File: config.mk
export PLATFORM = asap7
export DESIGN_NAME = my_isolation_seq
export DESIGN_NICKNAME = d
export VERILOG_FILES = /design/src/rtl/my_isolation_seq.sv
export SDC_FILE = /design/constraint.sdc
export NUM_CORES = 1
export LEC_CHECK = 0
export ABC_AREA = 1
export BUFFER_PORTS_ARGS = -buffer_cell BUFx2_ASAP7_75t_R
export CAP_MARGIN = 20
export CORE_ASPECT_RATIO = 1.2
export CORE_UTILIZATION = 36
export CORNER = TC
export CTS_BUF_LIST = BUFx4_ASAP7_75t_R
export CTS_CLUSTER_DIAMETER = 8
export DETAILED_ROUTE_END_ITERATION = 10
export PLACE_DENSITY = 0.84
export SLEW_MARGIN = 20
export SYNTH_ARGS = -nofsm -noshare
export SYNTH_HDL_FRONTEND = slang
export SYNTH_SLANG_ARGS = --single-unit
File: constraint.sdc
# times in ps, capacitances in fF
create_clock -name iClk -period 240 [get_ports iClk]
set_clock_uncertainty 10 [all_clocks]
set_input_delay 60 -clock iClk [delete_from_list [all_inputs] [get_ports iClk]]
set_output_delay 60 -clock iClk [all_outputs]
set_load 1 [all_outputs]
File: src/rtl/my_isolation_seq.sv
`default_nettype none
// ============================================================================
// Module   : my_isolation_seq
// Brief    : Per-channel power-domain isolation sequencer. Each channel runs
//            an ISO -> WAKE -> ACTIVE state machine with a programmable wake
//            delay. While a channel is not ACTIVE, its output is forced to
//            zero or held at the last value it passed.
// Revision : 1.0 - initial release
// ============================================================================
module my_isolation_seq #(
  parameter int ISOLATION_DATA_WIDTH = 32,
  parameter int NUM_CH               = 4,
  parameter int WAKE_CYCLES          = 3,
  parameter int HOLD_MODE            = 0
) (
  input  logic                                   iClk,
  input  logic                                   iReset,
  input  logic [NUM_CH*ISOLATION_DATA_WIDTH-1:0] iData_In,
  input  logic [NUM_CH-1:0]                      iEnable_Req,
  input  logic                                   iIsolate_All,
  output logic [NUM_CH*ISOLATION_DATA_WIDTH-1:0] oIsolated_Out,
  output logic [NUM_CH-1:0]                      oActive,
  output logic                                   oAll_Isolated
);

  localparam int c_dataW = ISOLATION_DATA_WIDTH;
  // The counter must be able to represent WAKE_CYCLES and is never narrower than one bit.
  localparam int c_cntW  = (WAKE_CYCLES == 0) ? 1 : $clog2(WAKE_CYCLES + 1);

  localparam logic [c_cntW-1:0] c_cntOne     = c_cntW'(1);
  localparam logic [c_cntW-1:0] c_wakeTarget = c_cntW'(WAKE_CYCLES);

  localparam logic [1:0] c_stIso    = 2'd0;
  localparam logic [1:0] c_stWake   = 2'd1;
  localparam logic [1:0] c_stActive = 2'd2;

  logic [NUM_CH-1:0] w_isoVec;

  for (genvar c = 0; c < NUM_CH; c++) begin : g_ch
    logic [1:0]         r_state;
    logic [c_cntW-1:0]  r_wakeCnt;
    logic               w_go;
    logic [c_dataW-1:0] w_dataCh;
    logic [c_dataW-1:0] w_holdVal;

    // The global isolate wins over any per-channel request.
    assign w_go     = iEnable_Req[c] & ~iIsolate_All;
    assign w_dataCh = iData_In[c*c_dataW +: c_dataW];

    // Channel sequencer: a wake attempt must see the request on every
    // consecutive edge; any gap sends it back to ISO with no credit kept.
    always_ff @(posedge iClk) begin
      if (iReset) begin
        r_state   <= c_stIso;
        r_wakeCnt <= '0;
      end else begin
        case (r_state)
          c_stIso: begin
            if (w_go) begin
              if (WAKE_CYCLES == 0) begin
                r_state <= c_stActive;
              end else begin
                r_state   <= c_stWake;
                r_wakeCnt <= c_cntOne;
              end
            end
          end
          c_stWake: begin
            if (!w_go) begin
              r_state   <= c_stIso;
              r_wakeCnt <= '0;
            end else if (r_wakeCnt == c_wakeTarget) begin
              r_state   <= c_stActive;
              r_wakeCnt <= '0;
            end else begin
              r_wakeCnt <= r_wakeCnt + c_cntOne;
            end
          end
          c_stActive: begin
            if (!w_go) begin
              r_state <= c_stIso;
            end
          end
          default: begin
            r_state   <= c_stIso;
            r_wakeCnt <= '0;
          end
        endcase
      end
    end

    if (HOLD_MODE != 0) begin : g_hold
      logic [c_dataW-1:0] r_hold;

      // Track the input while ACTIVE so the last passed value survives isolation.
      always_ff @(posedge iClk) begin
        if (iReset) begin
          r_hold <= '0;
        end else if (r_state == c_stActive) begin
          r_hold <= w_dataCh;
        end
      end

      assign w_holdVal = r_hold;
    end else begin : g_noHold
      assign w_holdVal = '0;
    end

    // Zero-latency pass-through while ACTIVE; clamp value otherwise.
    assign oIsolated_Out[c*c_dataW +: c_dataW] = (r_state == c_stActive) ? w_dataCh : w_holdVal;
    assign oActive[c]  = (r_state == c_stActive);
    assign w_isoVec[c] = (r_state == c_stIso);
  end

  assign oAll_Isolated = &w_isoVec;

endmodule
`default_nettype wire

Yosys cells after proc, flatten, opt, wreduce, memory -nomap -nowiden

Cells that the tools add are included.

Add/subtract/negate cells: 4
Bitwise gates (word level): 9
Reductions and logical operators: 13
Eq/ne operators: 24
Mux-type cells: 36

Operators by type and width:

| cell                  | count |
|---|---|
| $mux W32              | 4 |
| $mux W2               | 24 |
| $pmux W2 S3           | 8 |
| $eq A2 B2 Y1 const B  | 8 |
| $ne A3 B3 Y1 const B  | 4 |
| $reduce_and A3 Y1     | 4 |
| $add A2 B1 Y2 const B | 4 |
| $eq A2 B1 Y1 const B  | 4 |
| $logic_not A2 Y1      | 4 |
| $ne A2 B1 Y1 const B  | 4 |
| $ne A2 B2 Y1 const B  | 4 |
| $reduce_and A2 Y1     | 4 |
| $not A1 Y1            | 5 |
| $and A1 B1 Y1         | 4 |
| $reduce_and A4 Y1     | 1 |

Output and inout port bits: 133
Word-level logic and storage cells: 94
Bits of input ports: 135
Flip-flop bits (word level): 16

Longest topological paths before layout

Word-level depth: 4
Mapped depth: 6
Gate-level depth less buffers: 5

Worst setup path before layout

Ideal clock, no wire load.

Path type: register to output
Start: register g_ch[0].r_state[1]
End: output oIsolated_Out[10]
Required time: 170.0 ps
Buffers on the path: 1
Arrival time: 149.8 ps
Stages on the path, launching flop included: 4
Slack: 20.2 ps
Cell sequence: DFFHQNx1 INVx2 BUFx3 AND3x1

Word-level cells in the longest chain between the ends: 2

RTL lines:

| what                   | RTL line | source |
|---|---|---|
| from (decl)            | 40       | `logic [1:0] r_state;` |
| from (signal assigned) | 54       | `r_state <= c_stIso;` |
| from (signal assigned) | 61       | `r_state <= c_stActive;` |
| from (signal assigned) | 63       | `r_state <= c_stWake;` |
| $eq A2 B2 Y1           | 110      | `assign oIsolated_Out[c*c_dataW +: c_dataW] = (r_state == c_stActive) ? w_dataCh : w_holdVal;` |
| $mux W32               | 110      |  |
| to (decl)              | 21       | `output logic [NUM_CH*ISOLATION_DATA_WIDTH-1:0] oIsolated_Out,` |

Every way passes these cells.

Final worst setup path

Start: register g_ch[1].r_state[0]
End: output oIsolated_Out[52]

Word-level cells in the longest chain between the ends: 2

RTL lines:

| what                   | RTL line |
|---|---|
| from (decl)            | 40 |
| from (signal assigned) | 54 |
| from (signal assigned) | 61 |
| from (signal assigned) | 63 |
| $eq A2 B2 Y1           | 110 |
| $mux W32               | 110 |

Every way passes these cells.

==> metrics.md <==
| Metric | Value |
|---|---|
| Mean Syn Cell Area | 0.106 sq um |
| Crit path kind | register to output port |
| Cell Area, Synth | 27.7 sq um |
| Failing checks | setup timing |
| Vias in the first global route | 3,652 |
| Syn-to-layout area delta | 96.2% |
| Max-cap viol count | 0 |
| GR Overflow Total | 0 |
| Final GP Congestion | 0.577 |
| RSZ-0062 raised after global routing | true |
| Placed inst area | 48.0 sq um |
| Final period utilization | 115% |
| CP endpoint | oIsolated_Out[52] |
| First-pass GRT wire length | 1.77 mm |
| H-tree levels | 1 |
| Design Area, Final | 54.3 sq um |
| Total negative slack | -4150 ps |
| Diodes inserted | 0 |
| Clock Power Share | 23.0% |
| Seq pwr share | 41.3% |
| Die height | 11.6 um |
| Worst r2r src | g_ch[1].r_state[0] |
| Skew-Pair Late Insertion Delay | 50 ps |
| Share of cells above drive strength 1 | 62.3% |
| Worst-Margin Slew | 63.9 ps |
| Die X-Extent | 10.0 um |
| CTS tree | done |
| Min-delay worst type | input pin to register |
| Final min period | 277 ps |
| CP startpoint kind | register |
| PwrDens | 3800 mW/mm^2 |
| Post-Syn Instances | 261 |
| Final setup viols | 133 |
| Synth Net Count | 396 |
| Internal power | 147 uW |
| WL final | 1.20 mm |
| CTS root buffer | BUFx4 |
| Yosys warns | 1 |
| Switching portion of total power | 28.7% |
| Nets | 686 |
| Final Hold Viols | 0 |
| CP required | 170 ps |
| Net Switching | 59.2 uW |
| Most common cell after layout, fill and taps aside | BUFx2 |
| CTS Sinks | 16 |
| CP startpoint | g_ch[1].r_state[0] |
| Combinational fraction of design power | 35.8% |
| Most frequent cells in the layout | BUFx2 (149), BUFx3 (142), AND3x1 (129) |
| I/O Pins | 268 |
| Drt wl/cell | 1.94 um |
| Vias per inst | 6.16 |
| CP Max Fanout | 8 |
| Rows | 35 |
| Antenna-violating nets left | 0 |
| Final worst slack | -36.6 ps |
| Max-slew violations | 0 |
| Die Area | 116 sq um |
| Max rail drop VDD | 1480 uV |
| Slew Limit Headroom | 80.0% |
| Max Freq | 3620 MHz |
| 1st-iter DRT viols | 128 |
| Setup WS pre-CTS | 5.75 ps |
| Worst R2R Path Depth | 8 |
| Drt drc | 0 |
| Drt first pass iters | 4 |
| CTS clk-pin slew, worst paths | 20 ps |
| Count of cell types in the netlist | 26 |
| Placed Cells | 583 |
| Endpoint class of the critical path | output port |
| Static leakage | 71.8 nW |
| Gr usage total | 11.7% |
| Deepest clock path buffer count | 2 |
| Largest net degree at the start of global routing | 34 |
| Status | finished, violations left |
| Hold slack final | 38.6 ps |
| Placeable Area | 75.0 sq um |
| Reg2reg setup slack | 12 ps |
| WP data arrival | 207 ps |
| Starting Density | 36.9% |
| Non-filler cells in the finished layout | 619 |
| Register area share after synthesis | 16.9% |
| Via count | 3,812 |
| Hpwl dp | 905 um |
| Post-synthesis register bit count | 16 |
| R2R Path End | g_ch[1].r_wakeCnt[1] |
| CTS buffer count | 3 |
| I/O Buffers | 267 |
-- repair_timing --
| item | in CTS | in global routing |
|---|---|---|
| gates resized for setup | 159 | 19 |
| endpoints found under the setup margin | 133 | 133 |
| hold buffers | 0 | 0 |
| pin swaps | 34 | 30 |
| setup buffers | 14 | 3 |
| cloned | 13 | 3 |
-- final cells by class --
cell class	count	area [sq um]
Timing Repair Buffer	312	26.6
Timing Repair inverter	3	0.379
Sequential cell	16	4.69
Tap cell	70	2.04
Multi-Input combinational cell	195	19.0
Clock buffer	3	0.306
Fill cell	437	20.7
Inverter	20	1.25
-- Yosys cell counts --
cell / count / area, sq um
INVx11: 1 / 0.190
AND4x1: 2 / 0.204
OAI21x1: 2 / 0.233
BUFx2: 6 / 0.437
DFFHQNx1: 16 / 4.67
BUFx6f: 2 / 0.292
OR3x1: 3 / 0.262
AND3x2: 2 / 0.204
OA21x2: 4 / 0.408
NOR3x1: 2 / 0.321
BUFx12f: 1 / 0.262
NOR2x2: 3 / 0.437
AOI211x1: 4 / 0.700
INVx1: 12 / 0.525
AND3x1: 129 / 11.3
BUFx4f: 2 / 0.233
BUFx3: 19 / 1.66
NAND2x2: 3 / 0.437
INVx3: 2 / 0.146
AOI21x1: 10 / 1.17
AO21x1: 3 / 0.262
NAND3x1: 8 / 1.28
INVx2: 5 / 0.292
NAND2x1: 8 / 0.700
NOR2x1: 11 / 0.962
AND2x2: 1 / 0.0875
-- how the worst min path moves through the flow --
| stage | end | slack (ps) | start | depth (start not counted) |
|---|---|---|---|---|
| finish | g_ch[2].r_state[0] | 39 | iReset | 3 |
| global route | g_ch[0].r_wakeCnt[1] | 39 | iReset | 3 |
| CTS | g_ch[2].r_state[0] | 38 | iReset | 3 |
| detailed placement | g_ch[3].r_wakeCnt[0] | 50 | g_ch[3].r_wakeCnt[0] | 1 |
| global placement | g_ch[3].r_wakeCnt[0] | 48 | g_ch[3].r_wakeCnt[0] | 1 |
| floorplan | g_ch[3].r_wakeCnt[0] | 47 | g_ch[3].r_wakeCnt[0] | 1 |
-- worst max-delay path, stage by stage (launching register included) --
cell and delay (ps):
DFFHQNx2 79, BUFx6f 29, AND3x1 27, BUFx3 19
-- through the flow --
stage / utilization, % / power [mW]
after floorplan: - / 0.115
after CTS: 71.2 / 0.206
after detailed placement: 64.0 / 0.154
after global routing: 72.3 / 0.212
final: 72.3 / 0.206
after global placement: 64.0 / 0.153
-- state kept, by name (all words and copies together) (netlist names) --
register and flops:
g_ch.r_wakeCnt 8, g_ch.r_state 8
-- power by group through the flow --
stage,combinational [mW],clock [mW],sequential [mW]
after floorplan,0.0289,0,0.0865
after global placement,0.0657,0,0.0870
after detailed placement,0.0667,0,0.0871
after CTS,0.0729,0.0478,0.0851
after global routing,0.0769,0.0504,0.0852
final,0.0737,0.0474,0.0851
-- routing by layer --
layer	wire length [um]	global-route usage (%)
M7	1	0
M6	0	0
M5	121	6.24
M4	195	6.34
M3	514	22.4
M2	365	22.4
-- logic make-up (layout without fill, tap and decap cells) --
logic type / count (synthesis) / count (layout) / synth area share, %
flip-flops: 16 / 16 / 16.9
AND/OR/NAND/NOR: 172 / 172 / 58.5
AO/OA/AOI/OAI: 23 / 23 / 10.0
buffers and inverters: 50 / 338 / 14.6
No activity file was read; power rests on OpenSTA's default activity.
